File: src/rtl/arbitro_pop.sv
// Moves words from four upstream FIFOs to four downstream FIFOs, routing each word by its top two bits.
// Default grant is round-robin; define ARB_FIXED_PRIO_EN for fixed priority (index 0 highest).
module arbitro_pop #(
    parameter int unsigned DATA_W = 6
) (
    input  logic                  clk,
    input  logic                  reset_L,
    input  logic [3:0]            fifo_empty,
    input  logic [4*DATA_W-1:0]   data_in,
    input  logic [3:0]            out_almost_full,
    output logic [3:0]            pop,
    output logic [3:0]            push,
    output logic [DATA_W-1:0]     data_out,
    output logic [1:0]            grant_id,
    output logic                  idle
);

    localparam int unsigned N_PORTS = 4;

    typedef enum logic [1:0] {
        IDLE = 2'd0,
        POP  = 2'd1,
        CAPT = 2'd2,
        PUSH = 2'd3
    } state_t;

    state_t              state;
    logic                eligible;
    logic [1:0]          grant_nxt;
    logic [DATA_W-1:0]   lane;

`ifndef ARB_FIXED_PRIO_EN
    logic [1:0]          rr_ptr;
`endif

    // Grant selection: first non-empty lane from the search start, plus the lane of the current grant.
    always_comb begin
        eligible  = (fifo_empty != 4'b1111) && (out_almost_full == 4'b0000);
        grant_nxt = 2'd0;
        for (int k = N_PORTS - 1; k >= 0; k--) begin
            logic [1:0] idx;
`ifdef ARB_FIXED_PRIO_EN
            idx = k[1:0];
`else
            idx = rr_ptr + k[1:0];
`endif
            if (!fifo_empty[idx]) begin
                grant_nxt = idx;
            end
        end
        lane = data_in[int'(grant_id)*DATA_W +: DATA_W];
    end

    always_ff @(posedge clk) begin
        if (!reset_L) begin
            state    <= IDLE;
            pop      <= 4'b0000;
            push     <= 4'b0000;
            data_out <= '0;
            grant_id <= 2'd0;
            idle     <= 1'b1;
`ifndef ARB_FIXED_PRIO_EN
            rr_ptr   <= 2'd0;
`endif
        end else begin
            case (state)
                IDLE, PUSH: begin
                    push <= 4'b0000;
                    if (eligible) begin
                        pop      <= 4'b0001 << grant_nxt;
                        grant_id <= grant_nxt;
`ifndef ARB_FIXED_PRIO_EN
                        rr_ptr   <= grant_nxt + 2'd1;
`endif
                        idle     <= 1'b0;
                        state    <= POP;
                    end else begin
                        pop   <= 4'b0000;
                        idle  <= 1'b1;
                        state <= IDLE;
                    end
                end
                POP: begin
                    pop   <= 4'b0000;
                    state <= CAPT;
                end
                CAPT: begin
                    // Upstream data is valid one cycle after the pop strobe.
                    data_out <= lane;
                    push     <= 4'b0001 << lane[DATA_W-1:DATA_W-2];
                    state    <= PUSH;
                end
                default: begin
                    state <= IDLE;
                end
            endcase
        end
    end

endmodule

File: config.mk
export PLATFORM = ihp-sg13g2
export DESIGN_NAME = arbitro_pop
export DESIGN_NICKNAME = d
export VERILOG_FILES = /design/src/rtl/arbitro_pop.sv
export SDC_FILE = /design/constraint.sdc
export NUM_CORES = 1
export LEC_CHECK = 0
export BUFFER_PORTS_ARGS = -buffer_cell sg13g2_buf_4
export CORE_MARGIN = 20
export CORE_UTILIZATION = 53
export DETAILED_ROUTE_END_ITERATION = 6
export GPL_ROUTABILITY_DRIVEN = 0
export PLACE_DENSITY = 0.87
export SLEW_MARGIN = 20
export SYNTH_ARGS = -nofsm -noshare
export SYNTH_HDL_FRONTEND = slang
export SYNTH_SLANG_ARGS = --single-unit
File: constraint.sdc
create_clock -name clk -period 2.35 [get_ports clk]
set_input_delay 0.1175 -clock clk [delete_from_list [all_inputs] [get_ports clk]]
set_output_delay 0.1175 -clock clk [all_outputs]
set_load 0.03 [all_outputs]
==> results of run 1 <==
-- per-stage QoR --
step	worst slack, ns	instance area (um^2)	power, mW	utilization	std cells
after floorplan	1.325	2186	0.5364	-	134
final	1.080	2956	0.7007	0.8484	190
after CTS	1.114	2956	0.7006	0.8484	190
after global routing	1.010	2956	0.7188	0.8484	190
after detailed placement	1.155	2894	0.5799	0.8307	182
after global placement	1.219	2894	0.5769	0.8307	182
-- layer usage --
layer,track usage,vias up,routed length [um]
Metal1,-,553,-
Metal3,0.09019,24,1800
Metal5,0,-,0
Metal2,0.1923,470,2999
Metal4,0.0009268,0,120
-- worst paths after layout --
check | from | end | slack, ns | depth (start not counted)
min reg2reg | data_out[3] | data_out[3] | 0.31 | 2
max reg2reg | state[1] | pop[3] | 1.08 | 5
max | state[1] | pop[3] | 1.08 | 5
min | reset_L | pop[1] | 0.09 | 3
-- power by group --
part	switching, mW	internal, mW
logic	0.0346	0.0468
clock network	0.0828	0.0465
registers	0.00454	0.485
-- logic make-up after synthesis --
group | after synthesis
AOI/OAI and AO/OA | 29
xor gates and xnor gates | 1
buffers and inverters | 9
DFF | 21
muxes | 7
other | 1
and+or+nand+nor | 46
-- tightest hold or removal path, stage by stage --
cell	delay [ns]
buf_4	0.07
nand3_1	0.05
o21ai_1	0.04
-- area by class of cell --
class / instances / area (um^2) / area share
clock inverters: 3 / 16.33 / 0.005525
tie cells: 21 / 152.4 / 0.05157
flip-flops and latches: 21 / 1029 / 0.3481
repair buffers: 54 / 754.8 / 0.2554
multi-input cells: 83 / 941.7 / 0.3186
clock buffers: 5 / 45.36 / 0.01535
inverters: 3 / 16.33 / 0.005525
-- state kept, by name (all words and copies together) (netlist names) --
| register | flops |
|---|---|
| data_out | 6 |
| pop | 4 |
| push | 4 |
| grant_id | 2 |
| rr_ptr | 2 |
| state | 2 |
| idle | 1 |
-- cells in the mapped netlist (all sizes together) --
library cell / number
a21oi: 14
a22oi: 4
and2: 3
buf: 6
dfrbpq: 21
inv: 3
mux2: 1
mux4: 6
nand2: 15
nand2b: 3
nand3: 5
nand3b: 2
nand4: 2
nor2: 8
nor2b: 5
nor4: 1
o21ai: 11
or2: 2
tiehi: 1
xor2: 1
==> summary.md, run 1 <==
| Metric | Value |
|---|---|
| Via density | 5.511 |
| Residual DRC count | 0 |
| Yosys reg bits | 21 |
| Clock transition at the registers of the reported paths | 0.08 ns |
| Core Rows | 15 |
| Max-slew violation count | 0 |
| Largest net degree at the start of global routing | 9 |
| Initial core utilization | 0.5859 |
| Top area cells in the synthesized netlist | dfrbpq_1 50%, mux4_1 11%, a21oi_1 6.2% |
| Max Buffers Root-to-Sink | 2 |
| Worst Tran Pin Value | 0.3513 ns |
| Final-report setup violation count | 0 |
| Startpoint Class | flip-flop |
| Post-synthesis xor/xnor area fraction | 0.007112 |
| CP max stage delay | 0.28 ns |
| First-pass GRT wire length | 7437 um |
| Worst Hold Class | in2reg |
| Critical Path AT | 1.33 ns |
| Status | finished clean |
| Post-DRT Antenna Nets | 0 |
| Hold slack final | 0.09313 ns |
| Accumulated negative setup slack | 0 ns |
| Antenna violations before repair | 0 |
| Die height | 102.1 um |
| Final Hold Fails | 0 |
| Share of the synthesized area in the top cell type | 0.5040 |
| Final worst path period share | 0.5405 |
| Die area | 10420 um^2 |
| Post-CTS setup buffer count | 0 |
| Most frequent cells in the layout | 50 x buf_4, 21 x dfrbpq_1, 21 x tiehi |
| I/O Buffers | 50 |
| Crit path max-delay family | simple AND/OR/NAND/NOR gates |
| Tap cells | 0 |
| # resized after CTS | 0 |
| Skew-Pair Late Insertion Delay | 0.20 ns |
| Post-synthesis compound-gate area fraction | 0.1324 |
| Seq/Total Area, Yosys | 0.5040 |
| DP HPWL | 4201 um |
| Post-synth top area cell | dfrbpq_1 |
| I/O pin cnt | 51 |
| Via count | 1047 |
| Vias in the first global route | 1039 |
| Max-fanout violation count | 0 |
| 1st-pass router iterations | 4 |
| Slew margin rel. | 0.8599 |
| Chip Width | 102.1 um |
| Crit. End Element | flip-flop |
| Maximum vdd drop | 2.505 mV |
| Simple-gate area share of the yosys netlist | 0.2009 |
| Crit-path slowest cell | nand4_1 |
| Post-synthesis mux area share | 0.1209 |
| Leakage | 56.92 nW |
| Initial drt markers | 76 |
| Worst Path Required | 2.41 ns |
| Drt wl/cell | 25.90 um |
| Layout area overhead | 44.80% |
| Diodes inserted | 0 |
| Fillers | 127 |
| Overall Global Routing Usage | 0.06741 |
| CP Class | reg2reg |
| Buf/Inv on CP | 0 |
| Min Tclk post-route | 1.270 ns |
| Clock Tree Root | buf_2 |
| Share of cells above drive strength 1 | 0.3105 |
| Avg Cell Area, Syn | 17.91 um^2 |
| Crit-path cells | nor2b_1 > or2_1 > nor2_2 > nand4_1 > o21ai_1 |
| F_max | 0.7873 GHz |
| Pwr per Cell Area | 237.1 nW/um^2 |
| Overflow after GRT | 0 |
| Core Area | 3484 um^2 |
| Commonest non-fill, non-tap cell in the layout | buf_4 |
| Hold-fix buffer count after cts | 0 |
| H-tree depth | 2 |
| Max cap viols | 0 |
| Post-synthesis cell count | 114 |
| CTS tree | done |
| Count of cell types in the netlist | 24 |
| Synth warn | 1 |
| Netlist Area Pre-Place | 2041 um^2 |
| RSZ-0062 raised after global routing | false |
| Worst clock skew | 0.01180 ns |
| CTS Buf Count | 5 |
| Nets | 223 |
| Largest family of logic cells by synthesized area | simple AND/OR/NAND/NOR gates |
| Crit-path max FO | 8 |
| CTS Sinks | 21 |
| Total wire length | 4921 um |
Note: power is estimated with default switching activity, not from simulation.
==> run 2, diff against run 1 <==
--- a/config.mk
+++ b/config.mk
@@ -7,10 +7,10 @@
 export LEC_CHECK = 0
 export BUFFER_PORTS_ARGS = -buffer_cell sg13g2_buf_4
 export CORE_MARGIN = 20
-export CORE_UTILIZATION = 53
+export CORE_UTILIZATION = 44
 export DETAILED_ROUTE_END_ITERATION = 6
 export GPL_ROUTABILITY_DRIVEN = 0
-export PLACE_DENSITY = 0.87
+export PLACE_DENSITY = 0.77
 export SLEW_MARGIN = 20
 export SYNTH_ARGS = -nofsm -noshare
 export SYNTH_HDL_FRONTEND = slang
==> constraint.sdc (replaced) <==
create_clock -name clk -period 1.15 [get_ports clk]
set_input_delay 0.0575 -clock clk [delete_from_list [all_inputs] [get_ports clk]]
set_output_delay 0.0575 -clock clk [all_outputs]
set_load 0.03 [all_outputs]
==> summary.md, run 2 (synthesized netlist as in run 1, its figures left out) <==
| Metric | Value |
|---|---|
| DP HPWL | 4207 um |
| Initial drt markers | 43 |
| Nets | 226 |
| Worst clock skew | 0.006954 ns |
| CP Class | reg2reg |
| Overall Global Routing Usage | 0.06145 |
| Core Rows | 17 |
| First-pass GRT wire length | 7797 um |
| Fillers | 209 |
| Critical Path AT | 1.11 ns |
| Most frequent cells in the layout | 51 x buf_4, 21 x dfrbpq_1, 21 x tiehi |
| Chip Width | 108.1 um |
| Die area | 11690 um^2 |
| Antenna violations before repair | 0 |
| Setup crit end | rr_ptr[1] |
| Largest net degree at the start of global routing | 9 |
| I/O pin cnt | 51 |
| Vias in the first global route | 1063 |
| Post-layout util | 0.6871 |
| Hold-fix buffer count after cts | 0 |
| Design Area, Final | 2988 um^2 |
| Clock Tree Root | buf_2 |
| Leakage | 107.1 nW |
| F_max | 0.9578 GHz |
| Max cap viols | 0 |
| Max-slew violation count | 0 |
| Skew-Pair Late Insertion Delay | 0.20 ns |
| Diodes inserted | 0 |
| Overflow after GRT | 0 |
| Tap cells | 0 |
| P_int | 1.184 mW |
| Startpoint Class | flip-flop |
| HP Start | reset_L |
| CTS Sinks | 21 |
| Via count | 1001 |
| 1st-pass router iterations | 4 |
| Crit-path max FO | 6 |
| Pwr per Cell Area | 479.8 nW/um^2 |
| Slew margin rel. | 0.8961 |
| Pre-CTS WS | 0.08465 ns |
| Commonest non-fill, non-tap cell in the layout | buf_4 |
| Worst Tran Pin Value | 0.2606 ns |
| Final Hold Fails | 0 |
| H-tree depth | 2 |
| Crit. Startpoint | rr_ptr[1] |
| Min Tclk post-route | 1.044 ns |
| Sequential cell area | 1029 um^2 |
| Maximum vdd drop | 3.412 mV |
| Worst Path Required | 1.22 ns |
| Via density | 5.187 |
| Net switching power | 250.1 uW |
| Worst Hold Class | in2reg |
| Status | finished clean |
| I/O Buffers | 50 |
| CTS tree | done |
| Reg2Reg Capture Point | rr_ptr[1] |
| Top reg by flops | data_out |
| Max Buffers Root-to-Sink | 2 |
| Total wire length | 4915 um |
| Initial core utilization | 0.4693 |
| Placement Cell Area | 2910 um^2 |
| Clock transition at the registers of the reported paths | 0.07 ns |
| FF-to-FF Start | rr_ptr[1] |
| Die height | 108.1 um |
| Drt wl/cell | 25.47 um |
| FF-to-FF setup slack | 0.11 ns |
| Largest register FFs | 6 |
| Switching share of power | 0.1744 |
| Worst setup margin | 0.1060 ns |
| CTS Buf Count | 5 |
| Crit. End Element | flip-flop |
| Accumulated negative setup slack | 0 ns |
| Post-DRT Antenna Nets | 0 |
| Share of cells above drive strength 1 | 0.3212 |
| Max-fanout violation count | 0 |
| Core Area | 4349 um^2 |
| Worst Reg-to-Reg Cells | 5 |
| Reg power frac | 0.698 |
| Residual DRC count | 0 |
| Final worst path period share | 0.9078 |
| Biggest regs | data_out x6, pop x4, push x4 |
| Area of the multi-input gates | 941.7 um^2 |
| Share of total power in combinational logic | 0.119 |
| Layout area overhead | 46.40% |
| Final-report setup violation count | 0 |
| Clock Power Share | 0.184 |
| RSZ-0062 raised after global routing | false |
-- run 2: what timing repair did --
item                                    4_1_cts  5_1_grt
endpoints found under the setup margin        0        6
gates resized for setup                       0        1
setup buffers                                 0        1
-- run 2: how the worst min path moves through the flow --
stage / slack, ns / endpoint / cells past startpoint
finish: 0.04 / pop[1] / 3
global route: 0.02 / pop[1] / 3
CTS: 0.03 / pop[1] / 3
detailed placement: 0.25 / pop[3] / 3
global placement: 0.25 / pop[1] / 3
floorplan: 0.27 / state[0] / 4
-- run 2: power by group through the flow --
| stage | Combinational (mW) | Clock [mW] | Sequential, mW |
|---|---|---|---|
| final | 0.170 | 0.263 | 1.00 |
| after detailed placement | 0.169 | 0 | 1.02 |
| after floorplan | 0.0710 | 0 | 1.03 |
| after CTS | 0.170 | 0.266 | 1.00 |
| after global routing | 0.185 | 0.298 | 0.998 |
| after global placement | 0.162 | 0 | 1.02 |
-- run 2: layout make-up --
| type | instances | share of cell area |
|---|---|---|
| flip-flops and latches | 21 | 0.3443 |
| repair buffers | 57 | 0.2635 |
| inverters | 3 | 0.005464 |
| tie cells | 21 | 0.05100 |
| multi-input cells | 83 | 0.3151 |
| clock buffers | 5 | 0.01518 |
| clock inverters | 3 | 0.005464 |
-- run 2: per-stage QoR --
stage,total power [mW],instances,hold WS (ns)
final,1.434,193,0.03549
after global routing,1.481,193,0.01903
after CTS,1.436,192,0.03081
after detailed placement,1.189,184,0.2494
after global placement,1.181,184,0.2467
after floorplan,1.096,134,0.2701
-- run 2: worst max-delay path: stages, from the launching register on --
cell      delay [ns]
dfrbpq_1        0.27
nor2_1          0.08
o21ai_1         0.13
nand3_1         0.19
xor2_1          0.15
a21oi_1         0.11
-- run 2: metal layers --
layer	wire, um	track usage	part of all wire
Metal3	1750	0.07588	0.36
Metal2	3108	0.1849	0.63
Metal5	0	0	0
Metal4	56	0	0.011
==> run 3, diff against run 2 <==
==> config.mk (replaced) <==
export PLATFORM = ihp-sg13g2
export DESIGN_NAME = arbitro_pop
export DESIGN_NICKNAME = d
export VERILOG_FILES = /design/src/rtl/arbitro_pop.sv
export SDC_FILE = /design/constraint.sdc
export NUM_CORES = 1
export LEC_CHECK = 0
export CORE_AREA = 20 20 83 86
export CTS_CLUSTER_DIAMETER = 100
export DETAILED_ROUTE_END_ITERATION = 6
export DIE_AREA = 0 0 103 106
export DONT_BUFFER_PORTS = 1
export GPL_ROUTABILITY_DRIVEN = 0
export PLACE_DENSITY = 0.73
export SLEW_MARGIN = 20
export SYNTH_ARGS = -nofsm -noshare
export SYNTH_HDL_FRONTEND = slang
export SYNTH_SLANG_ARGS = --single-unit
==> summary.md, run 3 (synthesized netlist as in run 1, its figures left out) <==
| Metric | Value |
|---|---|
| Worst clock skew | 0.004575 ns |
| Placed cells | 135 |
| Drt wl/cell | 27.94 um |
| Worst Reg-to-Reg Cells | 5 |
| Crit-path max FO | 5 |
| CP Class | reg2reg |
| Most frequent cells in the layout | 21 x dfrbpq_1, 21 x tiehi, 14 x a21oi_1, 14 x nand2_1, 11 x o21ai_1 |
| Max-slew violation count | 0 |
| Core Rows | 16 |
| Nets | 178 |
| Maximum vdd drop | 6.747 mV |
| Biggest regs | data_out x6, pop x4, push x4 |
| Share of cells above drive strength 1 | 0.07586 |
| Worst Tran Pin Value | 0.2511 ns |
| Overflow after GRT | 0 |
| Diodes inserted | 0 |
| Via count | 834 |
| Skew-Pair Late Insertion Delay | 0.19 ns |
| Post-layout util | 0.6038 |
| Area of the multi-input gates | 941.7 um^2 |
| Die height | 106 um |
| Accumulated negative setup slack | 0 ns |
| Max cap viols | 0 |
| CP max stage delay | 0.23 ns |
| Max-fanout violation count | 0 |
| Tap cells | 0 |
| Startpoint Class | flip-flop |
| Net switching power | 218.6 uW |
| Reg power frac | 0.750 |
| Crit-path cells | nor2b_1 > or2_1 > nor2_2 > nand4_1 > o21ai_1 |
| Largest net degree at the start of global routing | 10 |
| Clock transition at the registers of the reported paths | 0.07 ns |
| Leakage | 100.2 nW |
| Clock Power Share | 0.185 |
| Top reg by flops | data_out |
| Status | finished clean |
| 1st-pass router iterations | 4 |
| FF-to-FF setup slack | 0.1 ns |
| Largest register FFs | 6 |
| CTS Buf Count | 5 |
| Post-Layout Cell Count | 145 |
| First-pass GRT wire length | 5968 um |
| Worst Path Required | 1.22 ns |
| Die area | 10920 um^2 |
| P_int | 1.127 mW |
| Core Area | 3774 um^2 |
| Worst setup margin | 0.09776 ns |
| CTS Sinks | 21 |
| Final Hold Fails | 0 |
| Pre-CTS WS | 0.09978 ns |
| I/O pin cnt | 51 |
| Min Tclk post-route | 1.052 ns |
| Hold Path Depth | 2 |
| H-tree depth | 2 |
| Sequential cell area | 1029 um^2 |
| F_max | 0.9504 GHz |
| Residual DRC count | 0 |
| Switching share of power | 0.1625 |
| Fillers | 202 |
| DP HPWL | 3351 um |
| Crit. End Element | flip-flop |
| Via density | 5.752 |
| Crit-path slowest cell | dfrbpq_1 |
| Pwr per Cell Area | 590.3 nW/um^2 |
| CTS tree | done |
| Critical Path AT | 1.12 ns |
| Share of total power in combinational logic | 0.065 |
| Antenna violations before repair | 0 |
| Slew margin rel. | 0.8999 |
| Total power | 1.345 mW |
| Layout area overhead | 11.64% |
| Max Buffers Root-to-Sink | 2 |
| Vias in the first global route | 844 |
| Chip Width | 103 um |
| Initial core utilization | 0.5409 |
| Worst Hold Class | in2reg |
| Total wire length | 4052 um |
| Initial drt markers | 53 |
| RSZ-0062 raised after global routing | false |
| Clock Tree Root | buf_2 |
| Final worst path period share | 0.9150 |
| Post-CTS setup buffer count | 0 |
| Post-DRT Antenna Nets | 0 |
| Overall Global Routing Usage | 0.05317 |
| I/O Buffers | 0 |
| Final-report setup violation count | 0 |
-- run 3: cell count changes in the layout (fill, tap and decap cells not counted) --
| cell | before | now |
|---|---|---|
| buf_1 | 4 | 6 |
| buf_4 | 51 | 0 |
| dlygate4sd3_1 | 0 | 1 |
-- run 3: cell type report --
| cell class | count | share of cell area |
|---|---|---|
| sequential | 21 | 0.4514 |
| multi-input combinational | 83 | 0.4132 |
| tie | 21 | 0.06688 |
| timing repair buffer | 9 | 0.03424 |
| clock buffer | 5 | 0.01990 |
| clock inverter | 3 | 0.007166 |
| inverter | 3 | 0.007166 |
-- run 3: worst paths after layout --
| kind | startpoint | end |
|---|---|---|
| worst min register to register | state[0] | state[0] |
| worst max register to register | state[1] | pop[3] |
| worst min-delay path | reset_L | pop[0] |
| worst max-delay path | state[1] | pop[3] |
-- run 3: layer usage --
metal	track usage	wire length, um	part of all wire	vias to the layer above
Metal2	0.1499	2372	0.59	357
Metal1	-	-	-	463
Metal4	0	44	0.011	0
Metal5	0	0	0	-
Metal3	0.07439	1634	0.40	14
-- run 3: what timing repair did --
action | CTS | global route
gates resized for setup | 0 | 1
hold buffers | 1 | 0
setup endpoints to repair | 0 | 2
hold endpoints to repair | 7 | 0
-- run 3: critical path: cells and delay by family, from the launching register on --
kind	cells	cell delay (ns)
AND/OR/NAND/NOR	4	0.56
flip-flops	1	0.23
AO/OA/AOI/OAI	1	0.13
-- run 3: power groups by stage --
stage / Sequential [mW] / Combinational (mW) / Clock (mW)
4_1_cts: 1.01 / 0.0844 / 0.261
5_1_grt: 1.01 / 0.0966 / 0.287
6_report: 1.01 / 0.0868 / 0.249
3_3_place_gp: 1.03 / 0.0778 / 0
3_5_place_dp: 1.03 / 0.0794 / 0
2_1_floorplan: 1.03 / 0.0710 / 0
-- run 3: per-stage QoR --
step / hold WS (ns) / cell area, um^2
after global routing: 0.02586 / 2279
after floorplan: 0.2701 / 2186
after detailed placement: 0.1442 / 2192
after CTS: 0.03618 / 2270
final: 0.04526 / 2279
after global placement: 0.1507 / 2192
